`config.mk`:
```
export PLATFORM = ihp-sg13g2
export DESIGN_NAME = uart_sha_host_flat
export DESIGN_NICKNAME = d
export VERILOG_FILES = /design/src/rtl/uart_sha_pkg.sv /design/src/rtl/uart_sha_host_if.sv /design/src/rtl/uart_sha_frame_mux.sv /design/src/rtl/uart_sha_host.sv /design/src/flat_wrapper.sv
export SDC_FILE = /design/constraint.sdc
export NUM_CORES = 1
export LEC_CHECK = 0
export BUFFER_PORTS_ARGS = -buffer_cell sg13g2_buf_2
export CAP_MARGIN = 30
export CORE_ASPECT_RATIO = 0.75
export CORE_MARGIN = 25
export CORE_UTILIZATION = 50
export DETAILED_ROUTE_END_ITERATION = 12
export PLACE_DENSITY = 0.77
export SLEW_MARGIN = 10
export SYNTH_ARGS = -nofsm -noshare
export SYNTH_HDL_FRONTEND = slang
export SYNTH_SLANG_ARGS = --single-unit
```
`constraint.sdc`:
```
create_clock -name clk -period 1.6 [get_ports clk]
set_input_delay 0.08 -clock clk [delete_from_list [all_inputs] [get_ports clk]]
set_output_delay 0.08 -clock clk [all_outputs]
set_load 0.005 [all_outputs]
```
`src/rtl/uart_sha_pkg.sv`:
```
// Shared constants and types for the UART SHA-256 job host: protocol characters,
// frame layout, FSM state and error encodings.
package uart_sha_pkg;

    localparam logic [7:0] CH_HELLO  = 8'h48; // 'H'
    localparam logic [7:0] CH_ABORT  = 8'h52; // 'R'
    localparam logic [7:0] CH_READY  = 8'h31; // '1'
    localparam logic [7:0] CH_OK     = 8'h4F; // 'O'
    localparam logic [7:0] CH_START  = 8'h53; // 'S'
    localparam logic [7:0] CH_FOUND  = 8'h59; // 'Y'
    localparam logic [7:0] CH_ERR    = 8'h45; // 'E'
    localparam logic [7:0] CH_ERR_LC = 8'h65; // 'e'

    localparam int         FRAME_LEN  = 136;
    localparam logic [7:0] OFF_DATA   = 8'd0;
    localparam logic [7:0] OFF_STATE  = 8'd12;
    localparam logic [7:0] OFF_TARGET = 8'd44;
    localparam logic [7:0] OFF_NONCE  = 8'd76;
    localparam logic [7:0] OFF_POS    = 8'd80;
    localparam logic [7:0] OFF_PAD    = 8'd84;

    typedef enum logic [2:0] {
        ST_IDLE    = 3'd0,
        ST_HELLO   = 3'd1,
        ST_PAYLOAD = 3'd2,
        ST_WAIT_S  = 3'd3,
        ST_WAIT_Y  = 3'd4,
        ST_NONCE   = 3'd5,
        ST_ABORT   = 3'd6
    } host_state_t;

    typedef enum logic [2:0] {
        ERR_NONE       = 3'd0,
        ERR_TIMEOUT    = 3'd1,
        ERR_REJECT     = 3'd2,
        ERR_UNEXPECTED = 3'd3,
        ERR_ABORTED    = 3'd4
    } host_err_t;

    typedef struct packed {
        logic [11:0][7:0] data;
        logic [255:0]     state;
        logic [31:0][7:0] target;
        logic [31:0]      nonce_base;
        logic [31:0]      position;
    } job_t;

    // Classifies a byte that the current state did not expect.
    function automatic host_err_t rx_fault(input logic [7:0] b);
        return (b == CH_ERR || b == CH_ERR_LC) ? ERR_REJECT : ERR_UNEXPECTED;
    endfunction

endpackage

```
`src/rtl/uart_sha_host_if.sv`:
```
// Byte-stream link between the job host and its uart_tx/uart_rx pair.
interface uart_sha_host_if;
    logic [7:0] out_tx_data;
    logic       out_tx_valid;
    logic       in_tx_ready;
    logic [7:0] in_rx_data;
    logic       in_rx_valid;
    logic       out_rx_ready;

    modport master (
        output out_tx_data, out_tx_valid, out_rx_ready,
        input  in_tx_ready, in_rx_data, in_rx_valid
    );

    modport slave (
        input  out_tx_data, out_tx_valid, out_rx_ready,
        output in_tx_ready, in_rx_data, in_rx_valid
    );
endinterface

```
`src/rtl/uart_sha_frame_mux.sv`:
```
// Selects job frame byte idx from the latched job; bytes past the position word are zero.
module uart_sha_frame_mux
    import uart_sha_pkg::*;
(
    input  job_t       job,
    input  logic [7:0] idx,
    output logic [7:0] frame_byte
);

    logic [4:0] off;

    always_comb begin
        frame_byte = 8'h00;
        off        = 5'd0;
        if (idx < OFF_STATE) begin
            frame_byte = job.data[idx[3:0]];
        end else if (idx < OFF_TARGET) begin
            off        = 5'(idx - OFF_STATE);
            frame_byte = job.state[{off, 3'b000} +: 8];
        end else if (idx < OFF_NONCE) begin
            off        = 5'(idx - OFF_TARGET);
            frame_byte = job.target[off];
        end else if (idx < OFF_POS) begin
            off        = 5'(idx - OFF_NONCE);
            frame_byte = job.nonce_base[{off[1:0], 3'b000} +: 8];
        end else if (idx < OFF_PAD) begin
            off        = 5'(idx - OFF_POS);
            frame_byte = job.position[{off[1:0], 3'b000} +: 8];
        end
    end

endmodule

```
`src/rtl/uart_sha_host.sv`:
```
// Host-side initiator for the UART SHA-256 job protocol: hello, 136-byte frame,
// 'S'/'Y' acknowledgements and a 4-byte little-endian nonce, with timeout and abort.
module uart_sha_host
    import uart_sha_pkg::*;
#(
    parameter int unsigned TIMEOUT_CYCLES      = 100_000_000,
    parameter int unsigned HASH_TIMEOUT_CYCLES = 0
) (
    input  logic             clk,
    input  logic             in_rst,
    input  logic             in_start,
    input  logic             in_abort,
    input  logic [11:0][7:0] in_job_data,
    input  logic [255:0]     in_job_state,
    input  logic [31:0][7:0] in_job_target,
    input  logic [31:0]      in_job_nonce_base,
    input  logic [31:0]      in_job_position,
    uart_sha_host_if.master  bus,
    output logic             out_busy,
    output logic             out_done,
    output logic             out_error,
    output logic [2:0]       out_err_code,
    output logic [31:0]      out_nonce
);

    localparam logic [2:0] S_IDLE    = ST_IDLE;
    localparam logic [2:0] S_HELLO   = ST_HELLO;
    localparam logic [2:0] S_PAYLOAD = ST_PAYLOAD;
    localparam logic [2:0] S_WAIT_S  = ST_WAIT_S;
    localparam logic [2:0] S_WAIT_Y  = ST_WAIT_Y;
    localparam logic [2:0] S_NONCE   = ST_NONCE;
    localparam logic [2:0] S_ABORT   = ST_ABORT;

    localparam logic [31:0] TO_LIM   = 32'(TIMEOUT_CYCLES);
    localparam logic [31:0] HASH_LIM = 32'(HASH_TIMEOUT_CYCLES);
    localparam logic [7:0]  LAST_IDX = 8'(FRAME_LEN - 1);

    logic [2:0]  state;
    job_t        job;
    logic [7:0]  idx;
    logic [7:0]  frame_byte;
    logic [7:0]  tx_byte;
    logic        tx_valid;
    logic        rx_ready;
    logic        abort_r;
    logic [31:0] cnt;
    logic [1:0]  nbytes;
    logic [23:0] nonce_sh;
    logic        tx_fire;
    logic        rx_hit;
    logic        wait_to;
    logic        hash_to;
    logic        abort_take;
    logic        err_fire;
    host_err_t   err_val;

    uart_sha_frame_mux u_mux (
        .job        (job),
        .idx        (idx),
        .frame_byte (frame_byte)
    );

    assign tx_fire    = tx_valid & bus.in_tx_ready;
    assign rx_hit     = bus.in_rx_valid;
    assign wait_to    = (cnt == TO_LIM - 32'd1);
    assign hash_to    = (HASH_LIM != 32'd0) && (cnt == HASH_LIM - 32'd1);
    assign abort_take = in_abort && (state != S_IDLE) && (state != S_ABORT);

    // During PAYLOAD the byte comes straight from the frame mux so the stream has no gaps.
    assign bus.out_tx_data  = (state == S_PAYLOAD) ? frame_byte : tx_byte;
    assign bus.out_tx_valid = tx_valid;
    assign bus.out_rx_ready = rx_ready;
    assign out_busy         = (state != S_IDLE);

    always_comb begin
        err_fire = 1'b0;
        err_val  = ERR_NONE;
        if (state == S_ABORT) begin
            if (abort_r && !tx_valid &&
                ((rx_hit && bus.in_rx_data == CH_OK) || wait_to)) begin
                err_fire = 1'b1;
                err_val  = ERR_ABORTED;
            end
        end else if (state != S_IDLE && !in_abort) begin
            case (state)
                S_HELLO: begin
                    if (rx_hit) begin
                        if (tx_valid || bus.in_rx_data != CH_READY) begin
                            err_fire = 1'b1;
                            err_val  = rx_fault(bus.in_rx_data);
                        end
                    end else if (!tx_valid && wait_to) begin
                        err_fire = 1'b1;
                        err_val  = ERR_TIMEOUT;
                    end
                end
                S_PAYLOAD: begin
                    if (rx_hit) begin
                        err_fire = 1'b1;
                        err_val  = rx_fault(bus.in_rx_data);
                    end
                end
                S_WAIT_S: begin
                    if (rx_hit) begin
                        if (bus.in_rx_data != CH_START) begin
                            err_fire = 1'b1;
                            err_val  = rx_fault(bus.in_rx_data);
                        end
                    end else if (wait_to) begin
                        err_fire = 1'b1;
                        err_val  = ERR_TIMEOUT;
                    end
                end
                S_WAIT_Y: begin
                    if (rx_hit) begin
                        if (bus.in_rx_data != CH_FOUND) begin
                            err_fire = 1'b1;
                            err_val  = rx_fault(bus.in_rx_data);
                        end
                    end else if (hash_to) begin
                        err_fire = 1'b1;
                        err_val  = ERR_TIMEOUT;
                    end
                end
                default: ;
            endcase
        end
    end

    always_ff @(posedge clk) begin
        if (in_rst) begin
            state        <= S_IDLE;
            tx_valid     <= 1'b0;
            tx_byte      <= 8'h00;
            idx          <= 8'd0;
            abort_r      <= 1'b0;
            cnt          <= 32'd0;
            nbytes       <= 2'd0;
            rx_ready     <= 1'b0;
            out_done     <= 1'b0;
            out_error    <= 1'b0;
            out_err_code <= 3'd0;
            out_nonce    <= 32'd0;
        end else begin
            out_done  <= 1'b0;
            out_error <= 1'b0;
            rx_ready  <= 1'b1;
            cnt       <= rx_hit ? 32'd0 : cnt + 32'd1;
            if (err_fire) begin
                state        <= S_IDLE;
                tx_valid     <= 1'b0;
                out_error    <= 1'b1;
                out_err_code <= err_val;
            end else if (abort_take) begin
                // Freeze the in-flight byte so it still completes after leaving PAYLOAD.
                state   <= S_ABORT;
                abort_r <= 1'b0;
                tx_byte <= bus.out_tx_data;
                if (tx_fire) tx_valid <= 1'b0;
            end else begin
                case (state)
                    S_IDLE: begin
                        if (in_start) begin
                            state        <= S_HELLO;
                            tx_valid     <= 1'b1;
                            tx_byte      <= CH_HELLO;
                            out_err_code <= 3'd0;
                            out_nonce    <= 32'd0;
                        end
                    end
                    S_HELLO: begin
                        if (tx_fire) begin
                            tx_valid <= 1'b0;
                            cnt      <= 32'd0;
                        end else if (rx_hit) begin
                            state    <= S_PAYLOAD;
                            idx      <= 8'd0;
                            tx_valid <= 1'b1;
                        end
                    end
                    S_PAYLOAD: begin
                        if (tx_fire) begin
                            if (idx == LAST_IDX) begin
                                state    <= S_WAIT_S;
                                tx_valid <= 1'b0;
                                cnt      <= 32'd0;
                            end else begin
                                idx <= idx + 8'd1;
                            end
                        end
                    end
                    S_WAIT_S: if (rx_hit) state <= S_WAIT_Y;
                    S_WAIT_Y: begin
                        if (rx_hit) begin
                            state  <= S_NONCE;
                            nbytes <= 2'd0;
                        end
                    end
                    S_NONCE: begin
                        if (rx_hit) begin
                            nbytes <= nbytes + 2'd1;
                            if (nbytes == 2'd3) begin
                                out_nonce <= {bus.in_rx_data, nonce_sh};
                                out_done  <= 1'b1;
                                state     <= S_IDLE;
                            end
                        end
                    end
                    S_ABORT: begin
                        if (!abort_r) begin
                            if (!tx_valid || tx_fire) begin
                                tx_valid <= 1'b1;
                                tx_byte  <= CH_ABORT;
                                abort_r  <= 1'b1;
                            end
                        end else if (tx_fire) begin
                            tx_valid <= 1'b0;
                            cnt      <= 32'd0;
                        end
                    end
                    default: state <= S_IDLE;
                endcase
            end
        end
    end

    always_ff @(posedge clk) begin
        if (state == S_IDLE && in_start) begin
            job <= {in_job_data, in_job_state, in_job_target, in_job_nonce_base, in_job_position};
        end
        if (state == S_NONCE && rx_hit && !in_abort && nbytes != 2'd3) begin
            nonce_sh[{nbytes, 3'b000} +: 8] <= bus.in_rx_data;
        end
    end

endmodule
```
`src/flat_wrapper.sv`:
```
// flat-port wrapper written by rule: the top's interface ports become plain ports
module uart_sha_host_flat import uart_sha_pkg::*;
#(
    parameter int unsigned TIMEOUT_CYCLES      = 100_000_000,
    parameter int unsigned HASH_TIMEOUT_CYCLES = 0
)
  (clk, in_rst, in_start, in_abort, in_job_data, in_job_state, in_job_target, in_job_nonce_base, in_job_position, out_busy, out_done, out_error, out_err_code, out_nonce, bus_out_tx_data, bus_out_tx_valid, bus_out_rx_ready, bus_in_tx_ready, bus_in_rx_data, bus_in_rx_valid);
  uart_sha_host_if bus_i ();
  input  logic clk;
  input  logic in_rst;
  input  logic in_start;
  input  logic in_abort;
  input  logic [11:0][7:0] in_job_data;
  input  logic [255:0] in_job_state;
  input  logic [31:0][7:0] in_job_target;
  input  logic [31:0] in_job_nonce_base;
  input  logic [31:0] in_job_position;
  output logic out_busy;
  output logic out_done;
  output logic out_error;
  output logic [2:0] out_err_code;
  output logic [31:0] out_nonce;
  output wire logic [$bits(bus_i.out_tx_data)-1:0] bus_out_tx_data;
  output wire logic [$bits(bus_i.out_tx_valid)-1:0] bus_out_tx_valid;
  output wire logic [$bits(bus_i.out_rx_ready)-1:0] bus_out_rx_ready;
  input wire logic [$bits(bus_i.in_tx_ready)-1:0] bus_in_tx_ready;
  input wire logic [$bits(bus_i.in_rx_data)-1:0] bus_in_rx_data;
  input wire logic [$bits(bus_i.in_rx_valid)-1:0] bus_in_rx_valid;
  assign bus_out_tx_data = bus_i.out_tx_data;
  assign bus_out_tx_valid = bus_i.out_tx_valid;
  assign bus_out_rx_ready = bus_i.out_rx_ready;
  assign bus_i.in_tx_ready = bus_in_tx_ready;
  assign bus_i.in_rx_data = bus_in_rx_data;
  assign bus_i.in_rx_valid = bus_in_rx_valid;
  uart_sha_host #(.TIMEOUT_CYCLES(TIMEOUT_CYCLES), .HASH_TIMEOUT_CYCLES(HASH_TIMEOUT_CYCLES)) u_core (.clk(clk), .in_rst(in_rst), .in_start(in_start), .in_abort(in_abort), .in_job_data(in_job_data), .in_job_state(in_job_state), .in_job_target(in_job_target), .in_job_nonce_base(in_job_nonce_base), .in_job_position(in_job_position), .bus(bus_i), .out_busy(out_busy), .out_done(out_done), .out_error(out_error), .out_err_code(out_err_code), .out_nonce(out_nonce));
endmodule
```
==> impl_metrics.ini, run 1 <==
[status]
outcome = finished, violations left
violations = max-fanout violations, negative setup slack

[setup_path]
crit_end = bus_out_tx_data[3]
cp-startpoint = u_core.idx[0]
criticalPathCategory = register to primary output
r2r_cells = 16
cp.arrival_ps = 2150
required_ps = 1520
path_cells = buf_16 -> buf_16 -> mux2_1 -> a22oi_1 -> a221oi_1 -> o21ai_1 -> buf_2 -> o21ai_1 -> a21oi_2 -> o21ai_1 -> buf_2
r2r-end = u_core.tx_byte[4]
r2r-start = u_core.idx[0]
r2r_slack_ps = -400
worst_path_most_repeated_cell = o21ai_1
cp_slowest_cell = a221oi_1
cp-start-kind = register
critical_path_peak_fanout = 7
endpoint_kind = primary output
max_stage_delay_ps = 280

[detailed_routing]
drc = 0
drt-total-wl_mm = 230.0
first_iter_violations = 2934
drt_first_pass_iters = 5
antenna_left = 0
wl_per_cell_um = 43.24
viasPerCell = 6.183
vias = 32885

[synthesis]
synthTopCellsByCount = dfrbpq_1 (789), mux2_1 (785), mux4_1 (123)
syn_inst = 2745
synth-seq-area-share = 0.5732
ys_warn_count = 1
synth_top_area_frac = 0.5732
synth_cell_types = 36
synth_seq_cells = 789
yosys.cell_count.top_type = dfrbpq_1
synth_ff_type = dfrbpq_1
syn_area_um2 = 67430
synth.area.top_cells = dfrbpq_1 (57%), mux2_1 (21%), mux4_1 (7.0%)
yosys.area.top_type = dfrbpq_1
avgSynthCellArea_um2 = 24.56

[layout]
post-route-util = 0.7578
final_cell_area_um2 = 100700
area_delta_synth_final_pct = 49.28
fin_cells = 5319
final_layout_size_suffix_gt1_frac = 0.2222
fin_nets = 5989

[sta]
hold_slack_ps = 101.3
setup_viol = 59
worst_pin_slew_ps = 392.9
setup_ws_ps = -625.8
final.min_clock_period_ps = 2226
finalHoldViolations = 0
post-route-period-util = 1.391
drv_fanout = 1
slew_violations = 0
max_freq_mhz = 449.3
rsz0062_at_grt = yes
slew_headroom = 0.8433
finClkSkew_ps = 11.84

[floorplan]
die-area_um2 = 174500
core_area_um2 = 132800
start_util = 0.5076
fp.dieH_um = 368.0
pin_count = 734
rows = 83
die_w_um = 474.0
taps = 0

[global_routing]
grt_pass1_wl_mm = 311.9
grt_antenna_before_repair = 4
track_usage = 0.1642
grt-ovfl-total = 0
grt_max_degree = 17
grt_pass1_vias = 33635

[clocking]
htreeDepth = 4
clk_pin_slew_worst_paths_ps = 30
cts_root_buffer = buf_16
numCtsBuffers = 116
cts_max_path_buffers = 3
clk_latency_ps = 360
cts_sinks = 789
cts_tree = done

[placed_design]
dpl.hpwl_mm = 149.7
io_buffers = 733
place_area_um2 = 82890
place_congestion = 0.6159
place_inst = 4472

[run]
max_cap_violations = 0

[pwr]
p_leak_nw = 3085
power_density_nw_per_um2 = 790.4
total_power_mw = 79.56
peakVddDrop_uv = 12900

[min_path]
hold_depth = 4
hold_path_class = input pin to register
==> registers in the layout, summed over array words and instances (netlist names) <==
signal	cells
u_core.abort_r	1
u_core.bus.out_rx_ready	1
u_core.bus.out_tx_valid	1
u_core.cnt	32
u_core.idx	8
u_core.job	672
u_core.nbytes	2
u_core.nonce_sh	24
u_core.out_done	1
u_core.out_err_code	3
u_core.out_error	1
u_core.out_nonce	32
u_core.state	3
u_core.tx_byte	8
==> what timing repair did <==
| action | in CTS | in global routing |
|---|---|---|
| hold buffers | 681 | 0 |
| gates resized for setup | 49 | 46 |
| endpoints found under the setup margin | 130 | 205 |
| setup buffers | 17 | 20 |
| hold endpoints to repair | 704 | 0 |
| pin swaps | 33 | 27 |
==> cell type report <==
cell class / instances / area, µm²
sequential: 789 / 38660
fill: 4683 / 32170
inverter: 27 / 154.2
timing repair buffer: 1899 / 23680
clock buffer: 130 / 5875
multi-input combinational: 1681 / 26540
antenna: 4 / 21.77
tie: 789 / 5726
==> power by group <==
group / internal [mW] / switching (mW)
sequential: 38.5 / 3.97
clock: 11.7 / 6.41
combinational: 11.4 / 7.54
total: 61.6 / 17.9
==> cells by family (layout without fill, tap and decap cells) <==
family                 count (synthesis)  in the layout  synth area share
other                                  1            793         0.0001076
flip-flops                           789            789            0.5732
multiplexers                         908            908            0.2807
buffers and inverters                274           2056           0.03590
AND/OR/NAND/NOR                      490            490           0.06447
XOR/XNOR                              30             30          0.006458
AO/OA/AOI/OAI                        253            253           0.03908
==> layer usage <==
layer   wire [µm]  GRT usage
Metal5        462  0.0007576
Metal2     113400     0.3928
Metal4      20740    0.03310
Metal3      95380     0.2462
==> how the worst min path moves through the flow <==
| stage | slack, ps | to | start |
|---|---|---|---|
| after floorplan | 210 | u_core.job[0] | in_job_position[0] |
| after global placement | 250 | u_core.out_nonce[17] | in_rst |
| after detailed placement | 250 | u_core.out_nonce[31] | in_rst |
| after CTS | 20 | u_core.out_err_code[0] | in_abort |
| after global routing | 30 | u_core.out_err_code[0] | in_abort |
| final | 100 | u_core.out_err_code[0] | in_abort |
==> critical path: cells and delay by family, from the launching register on <==
kind                   cells  cell delay (ps)
AOI/OAI and AO/OA          6              980
buffers and inverters      4              440
muxes                      1              160
DFF                        1              210
==> layout by cell type, fill, tap and decap left out, drive strengths merged, types with 19 or more instances in the layout <==
cell and count:
inv 27, o21ai 83, nand2 117, dfrbpq 789, dlygate4sd3 681, mux2 785
nand4 25, nor2 87, nor3 25, a21o 21, nor2b 21, nand2b 56
and2 19, nand3 76, buf 1348, a221oi 35, nor4 19, a22oi 38
tiehi 789, a21oi 76, mux4 123
==> per-stage QoR <==
stage	setup WS (ps)	setup TNS [ps]
2_1_floorplan	82.59	0
6_report	-625.8	-10900
3_5_place_dp	-477.8	-16820
5_1_grt	-734.8	-17210
4_1_cts	-595.7	-9481
3_3_place_gp	-292.7	-10120
No activity file was read; power rests on OpenSTA's default activity.
==> run 2: changes to the inputs <==
--- a/config.mk
+++ b/config.mk
@@ -11,7 +11,7 @@
 export CORE_MARGIN = 25
 export CORE_UTILIZATION = 50
 export DETAILED_ROUTE_END_ITERATION = 12
-export PLACE_DENSITY = 0.77
+export PLACE_DENSITY = 0.74
 export SLEW_MARGIN = 10
 export SYNTH_ARGS = -nofsm -noshare
 export SYNTH_HDL_FRONTEND = slang
==> constraint.sdc (replaced) <==
create_clock -name clk -period 2.08 [get_ports clk]
set_input_delay 0.104 -clock clk [delete_from_list [all_inputs] [get_ports clk]]
set_output_delay 0.104 -clock clk [all_outputs]
set_load 0.005 [all_outputs]
==> impl_metrics.ini, run 2 (synthesized netlist as in run 1, its figures left out) <==
[global_routing]
track_usage = 0.1549
grt_max_degree = 17
grt_antenna_before_repair = 2
grt_pass1_vias = 32701
grt-ovfl-total = 0
grt_pass1_wl_mm = 296.0

[detailed_routing]
wl_per_cell_um = 41.26
viasPerCell = 6.028
wl_metal4_mm = 14.37
antenna_left = 0
metal3_length_mm = 92.62
vias = 31535
drt_first_pass_iters = 5
drt-total-wl_mm = 215.8
first_iter_violations = 2473
drc = 0
wl_metal2_mm = 108.6

[layout]
largest_reg_flops = 672
final_cell_area_um2 = 99370
area_delta_synth_final_pct = 47.37
final_layout_size_suffix_gt1_frac = 0.2060
fin_nets = 5902
regMostFlops = u_core.job
nFillCells = 4838
mostFrequentLayoutCells = buf_2 (797), tiehi (789), dfrbpq_1 (785)
layout_commonest_cell = buf_2
top_regs = u_core.job x672, u_core.cnt x32, u_core.out_nonce x32

[setup_path]
critical_path_peak_fanout = 8
cp.arrival_ps = 2120
cp-start-kind = register
path_cells = buf_16 -> buf_16 -> buf_16 -> buf_16 -> buf_1 -> nand2b_1 -> o21ai_1 -> a221oi_1 -> o21ai_1 -> o21ai_1 -> a21oi_1 -> buf_2 -> o21ai_1 -> buf_2
required_ps = 1980
criticalPathCategory = register to primary output
endpoint_kind = primary output
r2r-start = u_core.idx[0]
path_delay_family = compound AO/OA/AOI/OAI gates
max_stage_delay_ps = 290
cp_num_buf_inv = 7
cp_slowest_cell = a221oi_1
cp-startpoint = u_core.idx[0]

[placed_design]
place_congestion = 0.6102
io_buffers = 733
place_area_um2 = 80760
dpl.hpwl_mm = 146.7

[sta]
finClkSkew_ps = 14.09
worst_pin_slew_ps = 460.8
setup_viol = 10
max_freq_mhz = 448.8
final.min_clock_period_ps = 2228
rsz0062_at_grt = yes
slew_violations = 0
finalHoldViolations = 0
drv_fanout = 1
post-route-period-util = 1.071
setup_ws_ps = -148.4
slew_headroom = 0.8162
hold_slack_ps = 87.62

[floorplan]
pin_count = 734
start_util = 0.5076
core_area_um2 = 132800
rows = 83
die_w_um = 474.0
die-area_um2 = 174500
taps = 0
fp.dieH_um = 368.0

[min_path]
min-delay-start = in_start
hold_path_class = input pin to register

[pwr]
p_leak_nw = 3113
power_density_nw_per_um2 = 605.9
peakVddDrop_uv = 12150

[clocking]
clk_latency_ps = 360
numCtsBuffers = 116
cts_tree = done
cts_sinks = 789
htreeDepth = 4
cts_root_buffer = buf_16
clk_pin_slew_worst_paths_ps = 30
cts_max_path_buffers = 3

[run]
max_cap_violations = 0

[status]
violations = max-fanout violations, negative setup slack
outcome = finished, violations left
==> run 2: path summary, 6_finish.rpt <==
kind	to	slack, ps	depth (start not counted)
hold reg to reg	u_core.out_nonce[6]	290	2
setup / recovery	bus_out_tx_data[3]	-150	14
setup reg to reg	u_core.tx_byte[6]	-80	18
hold / removal	u_core.out_err_code[0]	90	4
==> run 2: area by class of cell <==
class	count	area (µm²)	share of cell area
multi-input combinational	1681	26530	0.2670
timing repair buffer	1812	22400	0.2255
sequential	789	38660	0.3890
inverter	27	156.0	0.001570
antenna	3	16.33	0.0001643
clock buffer	130	5875	0.05912
tie	789	5726	0.05763
==> run 2: worst reg2reg max path, stage delays in order (launching register included) <==
cell and delay [ps]:
dfrbpq_2 220, buf_8 110, buf_16 90, buf_16 90, buf_16 90, mux4_1 310
mux2_1 150, a22oi_1 140, o21ai_1 90, a221oi_1 100, buf_2 120, buf_1 70
buf_1 70, buf_1 70, buf_1 60, buf_1 60, buf_2 70, buf_2 70
a221oi_1 60
==> run 2: power by group <==
part	switching [mW]	total (mW)	internal [mW]
logic	5.57	13.9	8.37
registers	2.82	32.5	29.6
clock network	4.77	13.8	9.03
==> run 2: through the flow <==
step,total power [mW],utilization,setup slack (ps),TNS [ps],std cells
2_1_floorplan,40.31,-,562.6,0,3533
3_3_place_gp,44.25,0.6079,-84.58,-187.7,4358
3_5_place_dp,44.52,0.6080,-105.5,-260.6,4360
4_1_cts,59.16,0.7468,-135.5,-1014,5223
5_1_grt,61.93,0.7481,-256.7,-2058,5230
6_report,60.20,0.7481,-148.4,-743.4,5231
==> run 2: routing by layer <==
metal / vias to the layer above / track usage / part of all wire
Metal4: 10 / 0.01818 / 0.067
Metal2: 15196 / 0.3743 / 0.50
Metal3: 1385 / 0.2404 / 0.43
Metal5: - / 0.0002720 / 0.00089
Metal1: 14944 / - / -
==> run 2: repair_timing <==
item	in CTS	in global routing
hold buffers	683	0
endpoints found under the setup margin	9	11
endpoints found under the hold margin	709	0
gates cloned	0	0
pin swaps	52	33
setup buffers	51	7
resized for setup	139	28
==> run 3: changes to the inputs <==
--- a/config.mk
+++ b/config.mk
@@ -9,9 +9,9 @@
 export CAP_MARGIN = 30
 export CORE_ASPECT_RATIO = 0.75
 export CORE_MARGIN = 25
-export CORE_UTILIZATION = 50
+export CORE_UTILIZATION = 56
 export DETAILED_ROUTE_END_ITERATION = 12
-export PLACE_DENSITY = 0.74
+export PLACE_DENSITY = 0.82
 export SLEW_MARGIN = 10
 export SYNTH_ARGS = -nofsm -noshare
 export SYNTH_HDL_FRONTEND = slang
==> impl_metrics.ini, run 3 (synthesized netlist as in run 1, its figures left out) <==
[status]
outcome = finished, violations left
violations = max-fanout violations, negative setup slack

[floorplan]
rows = 79
die-area_um2 = 158000
pin_count = 734
taps = 0
core_area_um2 = 119400
start_util = 0.5647
fp.dieH_um = 350.5
die_w_um = 450.7

[global_routing]
grt_util_metal2 = 0.4906
grt_antenna_before_repair = 4
top_usage_layer = Metal2
grt_pass1_wl_mm = 318.9
use_metal3 = 0.2353
grt_pass1_vias = 33650
gr-usage-metal4 = 0.05297
grt-ovfl-total = 0
grt_max_degree = 17
track_usage = 0.1866

[placed_design]
place_congestion = 0.5730
place_area_um2 = 80340
io_buffers = 733
dpl.hpwl_mm = 145.2
place_inst = 4337

[sta]
final.min_clock_period_ps = 2366
rsz0062_at_grt = yes
drv_fanout = 1
slew_headroom = 0.8333
slew_violations = 0
setup_ws_ps = -285.9
finClkSkew_ps = 25.54
finalHoldViolations = 0
max_freq_mhz = 422.7
post-route-period-util = 1.137
setup_viol = 9
worst_pin_slew_ps = 418.1

[detailed_routing]
antenna_left = 0
drt_first_pass_iters = 5
wl_metal4_mm = 31.50
drc = 0
wl_per_cell_um = 45.86
viasPerCell = 6.620
vias = 34464
wl_metal2_mm = 123.4
first_iter_violations = 3837
drt-total-wl_mm = 238.8
metal3_length_mm = 83.72

[setup_path]
required_ps = 2270
cp-start-kind = register
cp.arrival_ps = 2560
critical_path_peak_fanout = 8
criticalPathCategory = register to register
endpoint_kind = register

[clocking]
htreeDepth = 4
cts_root_buffer = buf_16
cts_max_path_buffers = 3
cts_tree = done
clk_pin_slew_worst_paths_ps = 30
numCtsBuffers = 116
cts_sinks = 789
clk_latency_ps = 360

[layout]
layout_commonest_cell = buf_2
fin_nets = 5878
area_delta_synth_final_pct = 46.80
largest_reg_flops = 672
top_regs = u_core.job x672, u_core.cnt x32, u_core.out_nonce x32
final_cell_area_um2 = 98990
mostFrequentLayoutCells = buf_2 (796), tiehi (789), dfrbpq_1 (786)
final_layout_size_suffix_gt1_frac = 0.2043
regMostFlops = u_core.job
nFillCells = 3583
fin_cells = 5206

[pwr]
power_density_nw_per_um2 = 622.9
peakVddDrop_uv = 12470
p_leak_nw = 2342

[run]
max_cap_violations = 0

[min_path]
hold_path_class = input pin to register
run 3: final timing paths:
check                                            end  slack [ps]                 from  depth (start not counted)
worst min-delay path            u_core.out_nonce[16]         110               in_rst                          3
worst min register to register   u_core.out_nonce[6]         300  u_core.out_nonce[6]                          2
worst max-delay path               u_core.tx_byte[6]        -290        u_core.idx[3]                         15
worst max register to register     u_core.tx_byte[6]        -290        u_core.idx[3]                         15
run 3: what timing repair did:
action                                  in CTS  in global routing
cloned                                       0                  0
resized for setup                          119                 59
pin swaps                                   37                 27
hold endpoints to repair                   705                  0
setup buffers                               42                 26
endpoints found under the setup margin       9                 10
hold buffers                               681                  0
run 3: where the power goes:
group	internal, mW	total, mW	switching, mW
registers	29.7	33.1	3.40
logic	8.31	14.5	6.14
clock network	9.04	14.2	5.12
run 3: layout make-up:
cell class                 instances  area (µm²)  share of cell area
antenna                            2       10.89           0.0001100
clock buffer                     130        5875             0.05935
inverter                          27       154.2            0.001558
multi-input combinational       1681       26500              0.2677
sequential                       789       38660              0.3905
tie                              789        5726             0.05785
timing repair buffer            1788       22060              0.2229
run 3: critical path, cell delays in order (launching register included):
cell	delay (ps)
dfrbpq_1	210
buf_1	130
nand2b_1	170
nor4_1	160
buf_1	240
a22oi_1	210
a221oi_1	220
a221oi_1	110
buf_2	130
buf_2	90
buf_8	70
buf_1	60
buf_1	70
buf_1	80
buf_1	90
a221oi_1	180
run 3: per-layer routing:
metal / up-vias / share of wire
Metal1: 14871 / -
Metal2: 16929 / 0.52
Metal3: 2623 / 0.35
Metal4: 41 / 0.13
Metal5: - / 0.00067
run 3: through the flow:
stage | util | hold slack [ps] | TNS, ps | power (mW) | setup slack, ps
2_1_floorplan | - | 233.2 | 0 | 40.31 | 562.6
3_3_place_gp | 0.6728 | 283.5 | -347.6 | 44.18 | -269.3
3_5_place_dp | 0.6728 | 290.1 | -290.7 | 44.48 | -230.2
4_1_cts | 0.8242 | 36.41 | -1193 | 59.11 | -206.9
5_1_grt | 0.8290 | 48.12 | -2716 | 63.08 | -353.5
6_report | 0.8290 | 107.2 | -1444 | 61.66 | -285.9
